File: config.mk
export PLATFORM = ihp-sg13g2
export DESIGN_NAME = alarm_ctrl
export DESIGN_NICKNAME = d
export VERILOG_FILES = /design/src/rtl/alarm_ctrl.sv
export SDC_FILE = /design/constraint.sdc
export NUM_CORES = 1
export LEC_CHECK = 0
export BUFFER_PORTS_ARGS = -buffer_cell sg13g2_buf_2
export CAP_MARGIN = 20
export CELL_PAD_IN_SITES_DETAIL_PLACEMENT = 0
export CELL_PAD_IN_SITES_GLOBAL_PLACEMENT = 1
export CORE_MARGIN = 35
export CORE_UTILIZATION = 40
export DETAILED_ROUTE_END_ITERATION = 10
export GPL_ROUTABILITY_DRIVEN = 0
export MAX_ROUTING_LAYER = Metal4
export PLACE_DENSITY_LB_ADDON = 0.3
export REMOVE_ABC_BUFFERS = 1
export SYNTH_ARGS = -nofsm -noshare
export SYNTH_HDL_FRONTEND = slang
export SYNTH_SLANG_ARGS = --single-unit
File: constraint.sdc
create_clock -name clk -period 1.5 [get_ports clk]
set_clock_uncertainty 0.15 [all_clocks]
set_input_delay 0.225 -clock clk [delete_from_list [all_inputs] [get_ports clk]]
set_output_delay 0.225 -clock clk [all_outputs]
set_load 0.05 [all_outputs]
File: src/rtl/alarm_ctrl.sv
// Alarm life-cycle sequencer: arms on a minute match, rings with a 1 Hz buzzer
// pattern, supports a bounded number of snoozes, and blocks re-trigger until match drops.
module alarm_ctrl #(
    parameter int RING_SEC   = 30,
    parameter int SNOOZE_SEC = 300,
    parameter int MAX_SNOOZE = 3
) (
    input  logic       clk,
    input  logic       rst,
    input  logic       tick_1hz,
    input  logic       alarm_arm,
    input  logic       match,
    input  logic       key_stop,
    input  logic       key_snooze,
    output logic       buzzer,
    output logic       ringing,
    output logic       snoozing,
    output logic [1:0] snooze_left
);

    typedef enum logic [1:0] {
        IDLE,
        RING,
        SNOOZE,
        DONE
    } state_e;

    localparam logic [9:0] RING_LAST   = 10'(RING_SEC - 1);
    localparam logic [9:0] SNOOZE_LAST = 10'(SNOOZE_SEC - 1);
    localparam logic [1:0] MAX_SNZ     = 2'(MAX_SNOOZE);

    state_e     state_q, state_d;
    logic [9:0] timer_q, timer_d;
    logic [1:0] snz_q, snz_d;
    logic       beep_q, beep_d;

    logic       buzzer_q, ringing_q, snoozing_q;
    logic [1:0] snooze_left_q;

    always_comb begin
        state_d = state_q;
        timer_d = timer_q;
        snz_d   = snz_q;
        beep_d  = beep_q;
        case (state_q)
            IDLE: begin
                snz_d = '0;
                if (alarm_arm && match) begin
                    state_d = RING;
                    timer_d = '0;
                    beep_d  = 1'b1;
                end
            end
            RING: begin
                // A snooze request with no snoozes left falls through to tick handling
                if (!alarm_arm || key_stop) begin
                    state_d = DONE;
                end else if (key_snooze && (snz_q < MAX_SNZ)) begin
                    state_d = SNOOZE;
                    snz_d   = snz_q + 2'd1;
                    timer_d = '0;
                end else if (tick_1hz) begin
                    beep_d = ~beep_q;
                    if (timer_q == RING_LAST) begin
                        state_d = DONE;
                    end else begin
                        timer_d = timer_q + 10'd1;
                    end
                end
            end
            SNOOZE: begin
                if (!alarm_arm || key_stop) begin
                    state_d = DONE;
                end else if (tick_1hz) begin
                    if (timer_q == SNOOZE_LAST) begin
                        state_d = RING;
                        timer_d = '0;
                        beep_d  = 1'b1;
                    end else begin
                        timer_d = timer_q + 10'd1;
                    end
                end
            end
            DONE: begin
                if (!match) begin
                    state_d = IDLE;
                end
            end
            default: begin
                state_d = IDLE;
            end
        endcase
        // Snooze budget is restored as soon as the alarm event is over
        if (state_d == DONE) begin
            snz_d = '0;
        end
    end

    always_ff @(posedge clk or posedge rst) begin
        if (rst) begin
            state_q       <= IDLE;
            timer_q       <= '0;
            snz_q         <= '0;
            beep_q        <= 1'b0;
            buzzer_q      <= 1'b0;
            ringing_q     <= 1'b0;
            snoozing_q    <= 1'b0;
            snooze_left_q <= MAX_SNZ;
        end else begin
            state_q       <= state_d;
            timer_q       <= timer_d;
            snz_q         <= snz_d;
            beep_q        <= beep_d;
            buzzer_q      <= (state_d == RING) && beep_d;
            ringing_q     <= (state_d == RING);
            snoozing_q    <= (state_d == SNOOZE);
            snooze_left_q <= MAX_SNZ - snz_d;
        end
    end

    assign buzzer      = buzzer_q;
    assign ringing     = ringing_q;
    assign snoozing    = snoozing_q;
    assign snooze_left = snooze_left_q;

endmodule
### After elaboration in Yosys (flattened, before gate mapping)

Cells that the tools add are included.

| word-level totals | value |
|---|---|
| bits in read-only memories | 0 |
| word-level logic and storage cells | 66 |
| memory bits (writable) | 0 |
| bits of input ports | 7 |
| bits in latches | 0 |
| register bits | 20 |
| memories | 0 |

| cells by class | value |
|---|---|
| add/subtract/negate cells | 3 |
| reduce and logical (&&, ||, !) cells | 8 |
| mux-type cells | 31 |
| shifts and indexed selects | 0 |
| bitwise operators | 1 |
| equality and inequality tests | 14 |
| multipliers | 0 |
| div/mod/pow operators | 0 |
| $lt $le $gt $ge | 1 |

Operators by type and width:

| operator | number |
|---|---|
| $mux 10 | 8 |
| $pmux 10 s3 | 1 |
| $mux 2 | 12 |
| $add 10x1->10 const B | 1 |
| $eq 10x5->1 const B | 1 |
| $eq 10x9->1 const B | 1 |
| $eq 2x2->1 const B | 4 |
| $ne 2x2->1 const B | 4 |
| $pmux 2 s4 | 1 |
| $mux 1 | 7 |
| $reduce_and 7->1 | 1 |
| $ne 3x3->1 const B | 2 |
| $eq 2x1->1 const B | 2 |
| $pmux 2 s2 | 1 |
| $logic_and 1x1->1 | 3 |
| $pmux 1 s3 | 1 |
| $reduce_bool 3->1 | 1 |
| $add 2x1->2 const B | 1 |
| $logic_not 2->1 | 1 |
| $lt 2x2->1 const B | 1 |
| $sub 2x2->2 const A | 1 |
| $logic_not 1->1 | 1 |
| $logic_or 1x1->1 | 1 |
| $not 1->1 | 1 |

### Logic depth before layout (Yosys ltp)

Gate-level depths: netlist (run 1).

| logic depth | value |
|---|---|
| depth in word-level cells | 9 |
| mapped depth | 8 |

### Worst setup path after synthesis (run 1)

No wires, ideal clock.

| path | value |
|---|---|
| path kind | reg2reg |
| from | register timer_q[1] |
| to | register buzzer_q, in the netlist buzzer |
| arrival time | 0.974 ns |
| required time | 1.214 ns |
| clock period less this slack | 1.261 ns |
| library setup time | 0.136 ns |
| path buffers | 0 |
| stages on the path, launching flop included | 6 |
| slack | 0.239 ns |
| path through | dfrbpq_1 > and4_1 > and4_1 > a21o_1 > nand3_1 > nor4_2 |

| on the way | value |
|---|---|
| word-level cells in the longest chain between the ends | 8 |
| elaborated cells on any way between the ends | 16 |

Ends and longest elaborated chain:

| item | RTL line | text |
|---|---|---|
| from (decl) | 33 | `logic [9:0] timer_q, timer_d;` |
| from (signal assigned) | 111 | `timer_q <= timer_d;` |
| $eq 10x5->1 | 64 | `if (timer_q == RING_LAST) begin` |
| $mux 2 | 64 |  |
| $mux 2 | 62 | `end else if (tick_1hz) begin` |
| $mux 2 | 58 | `end else if (key_snooze && (snz_q < MAX_SNZ)) begin` |
| $mux 2 | 56 | `if (!alarm_arm \|\| key_stop) begin` |
| $pmux 2 s4 | 45 | `case (state_q)` |
| $eq 2x1->1 | 114 | `buzzer_q <= (state_d == RING) && beep_d;` |
| $logic_and 1x1->1 * | 114 |  |
| to (signal assigned) | 114 |  |
| to (decl) | 37 | `logic buzzer_q, ringing_q, snoozing_q;` |

Every way passes the cells marked *; elsewhere a longest branch is shown, timed or not.
A chain may end at the register's enable or synchronous reset.

### Worst setup path in the final report (run 1)

| path | value |
|---|---|
| from | register timer_q[5] |
| to | register snooze_left_q[0], in the netlist snooze_left[0] |

| on the way | value |
|---|---|
| word-level cells in the longest chain between the ends | 9 |
| elaborated cells on any way between the ends | 13 |

Ends and longest elaborated chain:

| item | RTL line | text |
|---|---|---|
| $eq 10x5->1 | 64 |  |
| $mux 2 | 64 |  |
| $mux 2 | 62 |  |
| $mux 2 | 58 |  |
| $mux 2 | 56 |  |
| $pmux 2 s4 * | 45 |  |
| via state_d[0] | 32 | `state_e state_q, state_d;` |
| $eq 2x2->1 * | 94 | `if (state_d == DONE) begin` |
| $mux 2 * | 94 |  |
| $sub 2x2->2 * | 117 | `snooze_left_q <= MAX_SNZ - snz_d;` |
| to (signal assigned) | 117 |  |
| to (decl) | 38 | `logic [1:0] snooze_left_q;` |

The timed path passes the listed nets; every way through them passes the cells marked *.

==> run_results.csv, run 1 <==
group,metric,value,unit
outcome,status,"complete, no violations",
layout,seq_area,982,um2
power_and_ir_drop,p_switching,0.000540,W
placement,post-place-ws,0.00417,ns
layout,finalInstanceArea,2610,um2
clocking,cts_hold_buffers,0,
power_and_ir_drop,peakVddDrop,2280,uV
floorplan,initial_utilization,42.6,%
power_and_ir_drop,p_int,0.00130,W
sta,slew_violations,0,
worst_setup_path,cp_num_buf_inv,2,
worst_setup_path,cp.depth,7,
clocking,cts_max_level,2,
placement,portBuffers,11,
power_and_ir_drop,p_seq_share,54.5,%
power_and_ir_drop,power_frac_comb,32.5,%
route,wl_metal4,64,um
worst_setup_path,cp_common_cell,"and4_1",
route,wl_metal2,2460,um
clocking,cts_max_path_buffers,2,
global_route,grt_pass1_wl,6790,um
clocking,cts_tree,"built",
worst_setup_path,crit_path_start_kind,"register",
clocking,numCtsBuffers,5,
worst_setup_path,path_class,"register to register",
layout,multi_input_area,1210,um2
job,maxCapViolCount,0,
floorplan,die-area,21400,um2
power_and_ir_drop,p_sw_share,29.3,%
synth,synth.top_cell.area_share,42.2,%
worst_setup_path,worstPathCellList,"and4_1 -> and4_1 -> a21o_1 -> nand3_1 -> buf_2 -> inv_2 -> a21oi_1",
worst_setup_path,critical_path_required,1.41,ns
worst_setup_path,reg2reg_from,"timer_q[5]$_DFFE_PP0P_",
worst_setup_path,cpPeakStageDelay,0.23,ns
route,drt_iter0_markers,138,
hold_path,hp-start,"timer_q[6]$_DFFE_PP0P_",
layout,diodes,0,
worst_setup_path,reg2reg_depth,7,
sta,rsz0062_at_grt,"false",
layout,areaGrowthSynthToFinish,12.2,%
global_route,grt_usage,3.76,%
hold_path,min_path_type,"register to register",
worst_setup_path,path_max_fanout,5,
placement,dp_hpwl,3450,um
sta,slew_headroom,91.7,%
layout,fin_util,47.8,%
synth,synth-seq-cells,20,
sta,period_share,94.2,%
sta,finalHoldViolations,0,
floorplan,ios,12,
layout,nNetsFinal,193,
worst_setup_path,endpoint_kind,"register",
hold_path,hold_end,"timer_q[6]$_DFFE_PP0P_",
global_route,grt_pass1_vias,1127,
floorplan,fp.dieW,146,um
floorplan,core,5450,um2
route,vias_per_cell,6.26,
hold_path,hold_path_depth,2,
layout,drive_above_1_share,15.8,%
power_and_ir_drop,clock_power_share,13.0,%
synth,synth-seq-area-share,42.2,%
sta,max_freq,708,MHz
sta,setup_viol,0,
synth,synth_warnings,1,
synth,synth_cells,151,
global_route,antenna_found_initial,0,
worst_setup_path,critPathSlowestCell,"and4_1",
power_and_ir_drop,p_leak,187,nW
sta,tns,0,ns
route,routed-wl-metal3,1800,um
synth,synthTopCellsByArea,"dfrbpq_1, mux2_1, nor2_1",
worst_setup_path,worstReg2RegEnd,"snooze_left[0]$_DFF_PP1_",
placement,placed_area,2520,um2
layout,final.fill_count,334,
route,drt.antenna.violating_nets,0,
sta,fin_ws,0.0876,ns
synth,ys_types,27,
worst_setup_path,rrSetupSlack,0.09,ns
sta,worst_slew_pin_slew,0.208,ns
clocking,clkTransAtPathRegs,0.04,ns
sta,min_period,1.41,ns
clocking,clockRootBuffer,"buf_4",
synth,yosysTopAreaCell,"dfrbpq_1",
route,routed-via-count,1152,
power_and_ir_drop,power-per-cell-area,707,nW/um2
synth,avgSynthCellArea,15.4,um2
floorplan,die_h,146,um
synth,synth_area,2320,um2
clocking,clk_latency,0.19,ns
worst_setup_path,cp_top_family,"simple AND/OR/NAND/NOR gates",
route,wl_per_cell,23.5,um
route,first_pass_iters,4,
route,drc,0,
clocking,cts_num_sinks,20,
global_route,overflow,0,
floorplan,tap_cells,0,
synth,synth-main-ff-cell,"dfrbpq_1",
floorplan,num_rows,19,
global_route,grt_max_degree,9,
worst_setup_path,cp.arrival,1.33,ns
sta,fanout_violations,0,
route,wl,4320,um
[layout by cell type, fill, tap and decap left out, drive strengths merged, types with 8 or more instances in the layout]
cell type  synthesis  layout
nand2             10      10
nor2              17      17
buf                6      39
nand3              8       8
nand4              9       9
mux2               8       8
a21oi             11      11
and2               8       8
inv               11      11
dfrbpq            20      20
[Yosys cell counts, types with 7 or more instances]
cell,count
nand4_1,9
mux2_1,8
dfrbpq_1,20
nand2_1,10
a21oi_1,11
nor2_1,17
nand3_1,8
a221oi_1,7
inv_1,10
nand2b_1,7
and2_1,8
[worst max path at each step]
stage | start | end
floorplan | state_q[0]$_DFF_PP0_ | timer_q[8]$_DFFE_PP0P_
global placement | key_stop | timer_q[9]$_DFFE_PP0P_
detailed placement | key_stop | timer_q[4]$_DFFE_PP0P_
CTS | state_q[1]$_DFF_PP0_ | timer_q[4]$_DFFE_PP0P_
global route | state_q[1]$_DFF_PP0_ | timer_q[6]$_DFFE_PP0P_
finish | timer_q[5]$_DFFE_PP0P_ | snooze_left[0]$_DFF_PP1_
[repair_timing]
action | 4_1_cts | 5_1_grt
endpoints found under the setup margin | 0 | 4
setup buffers | 0 | 1
resized for setup | 0 | 3
hold endpoints to repair | 0 | 0
[cells by family (layout without fill, tap and decap cells)]
family	Yosys count	in the layout	synth area share, %
DFF	20	20	42.2
buffers and inverters	17	50	5.86
AOI/OAI and AO/OA	26	26	12.4
and+or+nand+nor	80	80	33.3
muxes	8	8	6.25
[metal layers]
| layer | part of all wire (%) | GRT usage (%) |
|---|---|---|
| Metal2 | 57 | 6.94 |
| Metal4 | 1.5 | 0 |
| Metal3 | 42 | 4.22 |
| Metal5 | 0 | - |
[flip-flops by register name, indices dropped and copies added (netlist names)]
register     flops
beep_q           1
buzzer           1
ringing          1
snooze_left      2
snoozing         1
snz_q            2
state_q          2
timer_q         10
[final cells by class]
cell class,count,share of cell area (%)
clock buffers,5,2.79
inverters,11,2.37
multi-input cells,114,46.4
flip-flops and latches,20,37.7
repair buffers,34,10.7
[power by group through the flow]
stage	Combinational [W]	Clock (W)	Sequential (W)
finish	0.000599	0.000239	0.00100
global route	0.000658	0.000259	0.00102
CTS	0.000594	0.000241	0.00100
detailed placement	0.000593	0	0.00101
global placement	0.000578	0	0.00101
floorplan	0.000318	0	0.00108
[stage by stage]
stage                     std cells  total power [W]  hold WS, ns
after floorplan                 145          0.00140        0.150
after global placement          178          0.00159        0.176
after detailed placement        178          0.00160        0.187
after CTS                       183          0.00184        0.200
after global routing            184          0.00193        0.231
final                           184          0.00184        0.198
[worst reg2reg max path, stage by stage (launching register included)]
cell      delay [ns]
dfrbpq_1        0.21
and4_1          0.20
and4_1          0.23
a21o_1          0.13
nand3_1         0.13
buf_2           0.13
inv_2           0.05
a21oi_1         0.06
No activity file was read; power rests on OpenSTA's default activity.
==> run 2, diff against run 1 <==
Settings changed: RECOVER_POWER from default to 100.
==> run 2 against run 1 <==
Effect of this change: cell count unchanged; non-clock buffer count is the same; clock-buffer cell count is the same; largest power group unchanged; via count is 1.3% lower; largest cell class unchanged; first-iteration DRC count stayed put; combinational power is 2% lower; utilization decreased by 0.20 points; global-route usage unchanged; sequential power barely moved; register-to-register slack barely moved; worst hold slack improved by 0.00093 ns; sequential share of layout area up 0.16 points.
==> run_results.csv, run 2 (synthesis gave the netlist of run 1 again) <==
group,metric,value,unit
outcome,status,"complete, no violations",
sta,hold_slack,0.199,ns
power_and_ir_drop,power_frac_comb,32.0,%
layout,diodes,0,
clocking,numCtsBuffers,5,
layout,multi_input_area,1210,um2
placement,dp_hpwl,3450,um
worst_setup_path,crit_path_start_kind,"register",
worst_setup_path,cp.arrival,1.33,ns
layout,final_common_cell,"buf_1",
global_route,overflow,0,
clocking,cts_hold_buffers,0,
floorplan,die_h,146,um
sta,rsz0062_at_grt,"false",
clocking,clk_latency,0.19,ns
worst_setup_path,path_max_fanout,5,
sta,finalHoldViolations,0,
power_and_ir_drop,p_switching,0.000541,W
route,wl,4310,um
layout,finalInstanceArea,2590,um2
clocking,cts_max_level,2,
power_and_ir_drop,p_int,0.00129,W
global_route,grt_pass1_vias,1127,
floorplan,tap_cells,0,
placement,dp.cells,178,
layout,seq_area,982,um2
hold_path,min_path_type,"register to register",
layout,regMostFlops,"timer_q",
placement,portBuffers,11,
worst_setup_path,critical_path_required,1.41,ns
route,routed-via-count,1137,
sta,max_freq,705,MHz
worst_setup_path,cp_top_family,"simple AND/OR/NAND/NOR gates",
worst_setup_path,cpPeakStageDelay,0.22,ns
global_route,grt_pass1_wl,6790,um
power_and_ir_drop,p_seq_share,54.9,%
clocking,cts_tree,"built",
job,maxCapViolCount,0,
layout,largest_reg_flops,10,
route,drt_iter0_markers,138,
clocking,clkTransAtPathRegs,0.05,ns
sta,slew_violations,0,
route,drt.antenna.violating_nets,0,
power_and_ir_drop,p_sw_share,29.5,%
floorplan,die-area,21400,um2
global_route,grt_usage,3.76,%
sta,worst_slew_pin_slew,0.225,ns
route,wl_per_cell,23.4,um
power_and_ir_drop,p_leak,186,nW
layout,finalNonFillerCells,184,
clocking,cts_max_path_buffers,2,
sta,setup_viol,0,
floorplan,ios,12,
placement,placed_area,2520,um2
power_and_ir_drop,peakVddDrop,2250,uV
power_and_ir_drop,power-per-cell-area,706,nW/um2
power_and_ir_drop,clock_power_share,13.1,%
route,vias_per_cell,6.18,
worst_setup_path,path_class,"register to register",
worst_setup_path,endpoint_kind,"register",
global_route,antenna_found_initial,0,
layout,mostFrequentLayoutCells,"buf_1, dfrbpq_1, nor2_1, a21oi_1, inv_1",
worst_setup_path,cp_common_cell,"and4_1",
layout,final.fill_count,338,
sta,period_share,94.5,%
worst_setup_path,critPathSlowestCell,"and4_1",
route,drc,0,
worst_setup_path,worstPathCellList,"and4_1 -> and4_1 -> a21o_1 -> nand3_1 -> buf_1 -> inv_2 -> a21oi_1",
floorplan,num_rows,19,
sta,fanout_violations,0,
global_route,grt_max_degree,9,
sta,slew_headroom,91.0,%
floorplan,core,5450,um2
route,first_pass_iters,4,
worst_setup_path,cp_num_buf_inv,2,
floorplan,fp.dieW,146,um
layout,nNetsFinal,193,
floorplan,initial_utilization,42.6,%
sta,min_period,1.42,ns
layout,drive_above_1_share,12.5,%
clocking,clockRootBuffer,"buf_4",
clocking,cts_num_sinks,20,
layout,areaGrowthSynthToFinish,11.7,%
run 2: cell count changes in the layout (fill, tap and decap cells not counted):
cell | previous run | this run
buf_1 | 19 | 25
buf_2 | 14 | 8
run 2: area by class of cell:
cell class	instances	share of cell area, %
Sequential cell	20	37.8
Timing Repair Buffer	34	10.3
Multi-Input combinational cell	114	46.6
Inverter	11	2.38
Clock buffer	5	2.80
run 2: per-layer routing:
metal	global-route usage, %	up-vias	routed length [um]
Metal1	-	619	-
Metal2	6.94	509	2490
Metal3	4.22	9	1780
Metal4	0	0	44
Metal5	-	-	0
run 2: what timing repair did:
action | 4_1_cts | 5_1_grt
endpoints found under the setup margin | 0 | 4
gates resized for setup | 0 | 3
setup buffers | 0 | 1
run 2: path summary, 6_finish.rpt:
path | start | endpoint | slack, ns | depth (start not counted)
setup / recovery | timer_q[5]$_DFFE_PP0P_ | snooze_left[0]$_DFF_PP1_ | 0.08 | 7
hold / removal | timer_q[6]$_DFFE_PP0P_ | timer_q[6]$_DFFE_PP0P_ | 0.20 | 2
setup reg to reg | timer_q[5]$_DFFE_PP0P_ | snooze_left[0]$_DFF_PP1_ | 0.08 | 7
hold reg to reg | timer_q[6]$_DFFE_PP0P_ | timer_q[6]$_DFFE_PP0P_ | 0.20 | 2
max in group asynchronous | rst | snz_q[1]$_DFF_PP0_ | 0.68 | 3
min in group asynchronous | rst | timer_q[2]$_DFFE_PP0P_ | 0.24 | 2
run 2: power groups by stage:
stage / registers [W] / clock network, W / logic [W]
2_1_floorplan: 0.00108 / 0 / 0.000318
3_3_place_gp: 0.00101 / 0 / 0.000578
3_5_place_dp: 0.00101 / 0 / 0.000593
4_1_cts: 0.00100 / 0.000241 / 0.000594
5_1_grt: 0.00102 / 0.000259 / 0.000645
6_report: 0.00100 / 0.000239 / 0.000586
run 2: worst min-delay path, cell delays in order, from the launching register on:
cell and delay [ns]:
dfrbpq_1 0.21, inv_1 0.04, a221oi_1 0.07
run 2: through the flow:
stage | TNS (ns) | util [%] | setup WS [ns] | power [W]
2_1_floorplan | -1.29 | - | -0.168 | 0.00140
3_3_place_gp | 0 | 46.2 | 0.0770 | 0.00159
3_5_place_dp | 0 | 46.2 | 0.00417 | 0.00160
4_1_cts | 0 | 47.6 | 0.0546 | 0.00184
5_1_grt | 0 | 47.6 | 0.000671 | 0.00192
6_report | 0 | 47.6 | 0.0823 | 0.00183
==> run 3, diff against run 2 <==
Settings changed: CELL_PAD_IN_SITES_DETAIL_PLACEMENT 0 to 2, CELL_PAD_IN_SITES_GLOBAL_PLACEMENT 1 to 2, CORE_UTILIZATION 40 to 39.
==> run 3 against run 2 <==
Effect of this change: setup slack got worse by 0.017 ns; first-iteration DRC count down 36%; die area rose by 1.3%; maximum frequency fell by 1.2%; via count is 5.7% higher.
==> run_results.csv, run 3 (synthesis gave the netlist of run 1 again) <==
group,metric,value,unit
sta,tns,0,ns
sta,worst_slew_pin_slew,0.253,ns
power_and_ir_drop,p_leak,187,nW
floorplan,die-area,21700,um2
layout,final.fill_count,375,
sta,finalHoldViolations,0,
layout,final_common_cell,"buf_1",
global_route,grt_pass1_vias,1240,
layout,largest_reg_flops,10,
floorplan,tap_cells,0,
placement,placed_area,2510,um2
worst_setup_path,path_max_fanout,6,
layout,nNetsFinal,190,
worst_setup_path,path_class,"register to register",
sta,max_freq,697,MHz
route,wl_per_cell,30.2,um
power_and_ir_drop,power-per-cell-area,724,nW/um2
sta,min_period,1.43,ns
worst_setup_path,crit_path_start_kind,"register",
layout,diodes,0,
layout,finalInstanceArea,2590,um2
placement,dp_hpwl,4360,um
clocking,clk_latency,0.19,ns
sta,slew_violations,0,
worst_setup_path,critical_path_required,1.40,ns
global_route,antenna_found_initial,0,
power_and_ir_drop,peakVddDrop,4160,uV
route,vias_per_cell,6.64,
hold_path,hold_end,"timer_q[6]$_DFFE_PP0P_",
route,drt.antenna.violating_nets,0,
worst_setup_path,worstReg2RegEnd,"buzzer$_DFF_PP0_",
job,maxCapViolCount,0,
worst_setup_path,reg2reg_from,"timer_q[7]$_DFFE_PP0P_",
hold_path,hp-start,"timer_q[6]$_DFFE_PP0P_",
clocking,cts_tree,"built",
floorplan,core,5520,um2
route,routed-via-count,1202,
worst_setup_path,rrSetupSlack,0.07,ns
floorplan,num_rows,19,
sta,period_share,95.6,%
clocking,cts_num_sinks,20,
sta,rsz0062_at_grt,"false",
sta,setup_viol,0,
worst_setup_path,worstPathCellList,"nor3_1 -> and4_1 -> a21o_1 -> nand3_1 -> buf_1 -> nor4_2",
sta,fanout_violations,0,
worst_setup_path,reg2reg_depth,6,
worst_setup_path,endpoint_kind,"register",
floorplan,die_h,147,um
hold_path,min_path_type,"register to register",
global_route,grt_pass1_wl,8470,um
worst_setup_path,cpPeakStageDelay,0.25,ns
global_route,grt_usage,4.73,%
clocking,clkTransAtPathRegs,0.04,ns
global_route,grt_max_degree,9,
clocking,cts_max_level,2,
clocking,cts_hold_buffers,0,
layout,drive_above_1_share,13.8,%
route,wl_metal4,188,um
placement,post-place-ws,0.0123,ns
worst_setup_path,critPathSlowestCell,"and4_1",
route,routed-wl-metal3,2140,um
route,wl_metal2,3130,um
route,wl,5460,um
hold_path,hold_path_depth,2,
route,drc,0,
sta,fin_ws,0.0654,ns
floorplan,initial_utilization,42.1,%
placement,portBuffers,11,
layout,fin_util,47.0,%
floorplan,fp.dieW,147,um
global_route,overflow,0,
clocking,cts_max_path_buffers,2,
outcome,status,"complete, no violations",
sta,slew_headroom,89.9,%
worst_setup_path,cp.arrival,1.33,ns
route,first_pass_iters,4,
layout,mostFrequentLayoutCells,"buf_1, dfrbpq_1, nor2_1, a21oi_1, inv_1",
layout,regMostFlops,"timer_q",
route,drt_iter0_markers,88,
layout,areaGrowthSynthToFinish,11.6,%
floorplan,ios,12,
clocking,numCtsBuffers,5,
clocking,clockRootBuffer,"buf_4",
-- run 3: metrics by stage --
step	total power [W]	hold slack, ns	instances
after global placement	0.00161	0.172	175
final	0.00188	0.195	181
after detailed placement	0.00164	0.185	175
after CTS	0.00189	0.198	180
after global routing	0.00198	0.213	181
after floorplan	0.00140	0.150	145
-- run 3: metal layers --
layer,global-route usage (%),up-vias,share of wire [%]
Metal5,-,-,0
Metal4,0,0,3.4
Metal3,4.94,34,39
Metal2,9.18,554,57
Metal1,-,614,-
-- run 3: critical path, delay by kind of cell, from the launching register on --
kind,cells,cell delay (ns)
buffers and inverters,1,0.13
flip-flops,1,0.24
AND/OR/NAND/NOR,4,0.64
AO/OA/AOI/OAI,1,0.13
-- run 3: worst max-delay path by stage --
stage,start,endpoint,slack (ns)
3_3_place_gp,state_q[1]$_DFF_PP0_,timer_q[1]$_DFFE_PP0P_,0.04
5_1_grt,timer_q[0]$_DFFE_PP0P_,snz_q[1]$_DFF_PP0_,0.004
4_1_cts,state_q[1]$_DFF_PP0_,timer_q[7]$_DFFE_PP0P_,0.05
6_report,timer_q[7]$_DFFE_PP0P_,buzzer$_DFF_PP0_,0.07
2_1_floorplan,state_q[0]$_DFF_PP0_,timer_q[8]$_DFFE_PP0P_,-0.17
3_5_place_dp,state_q[1]$_DFF_PP0_,timer_q[7]$_DFFE_PP0P_,0.01
-- run 3: final cells by class --
| type | instances | area (um2) | share of cell area, % |
|---|---|---|---|
| repair buffers | 31 | 265 | 10.2 |
| inverters | 11 | 61.7 | 2.38 |
| multi-input cells | 114 | 1210 | 46.7 |
| flip-flops and latches | 20 | 982 | 37.9 |
| clock buffers | 5 | 72.6 | 2.80 |
-- run 3: power by group --
| part | internal [W] | total, W | switching (W) |
|---|---|---|---|
| Sequential | 0.000929 | 0.00102 | 0.0000942 |
| Clock | 0.000123 | 0.000241 | 0.000118 |
| Combinational | 0.000254 | 0.000612 | 0.000357 |
| Total | 0.00131 | 0.00188 | 0.000569 |
-- run 3: what timing repair did --
action                                  4_1_cts  5_1_grt
endpoints found under the setup margin        1        6
setup buffers                                 0        1
resized for setup                             1        3
endpoints found under the hold margin         0        0
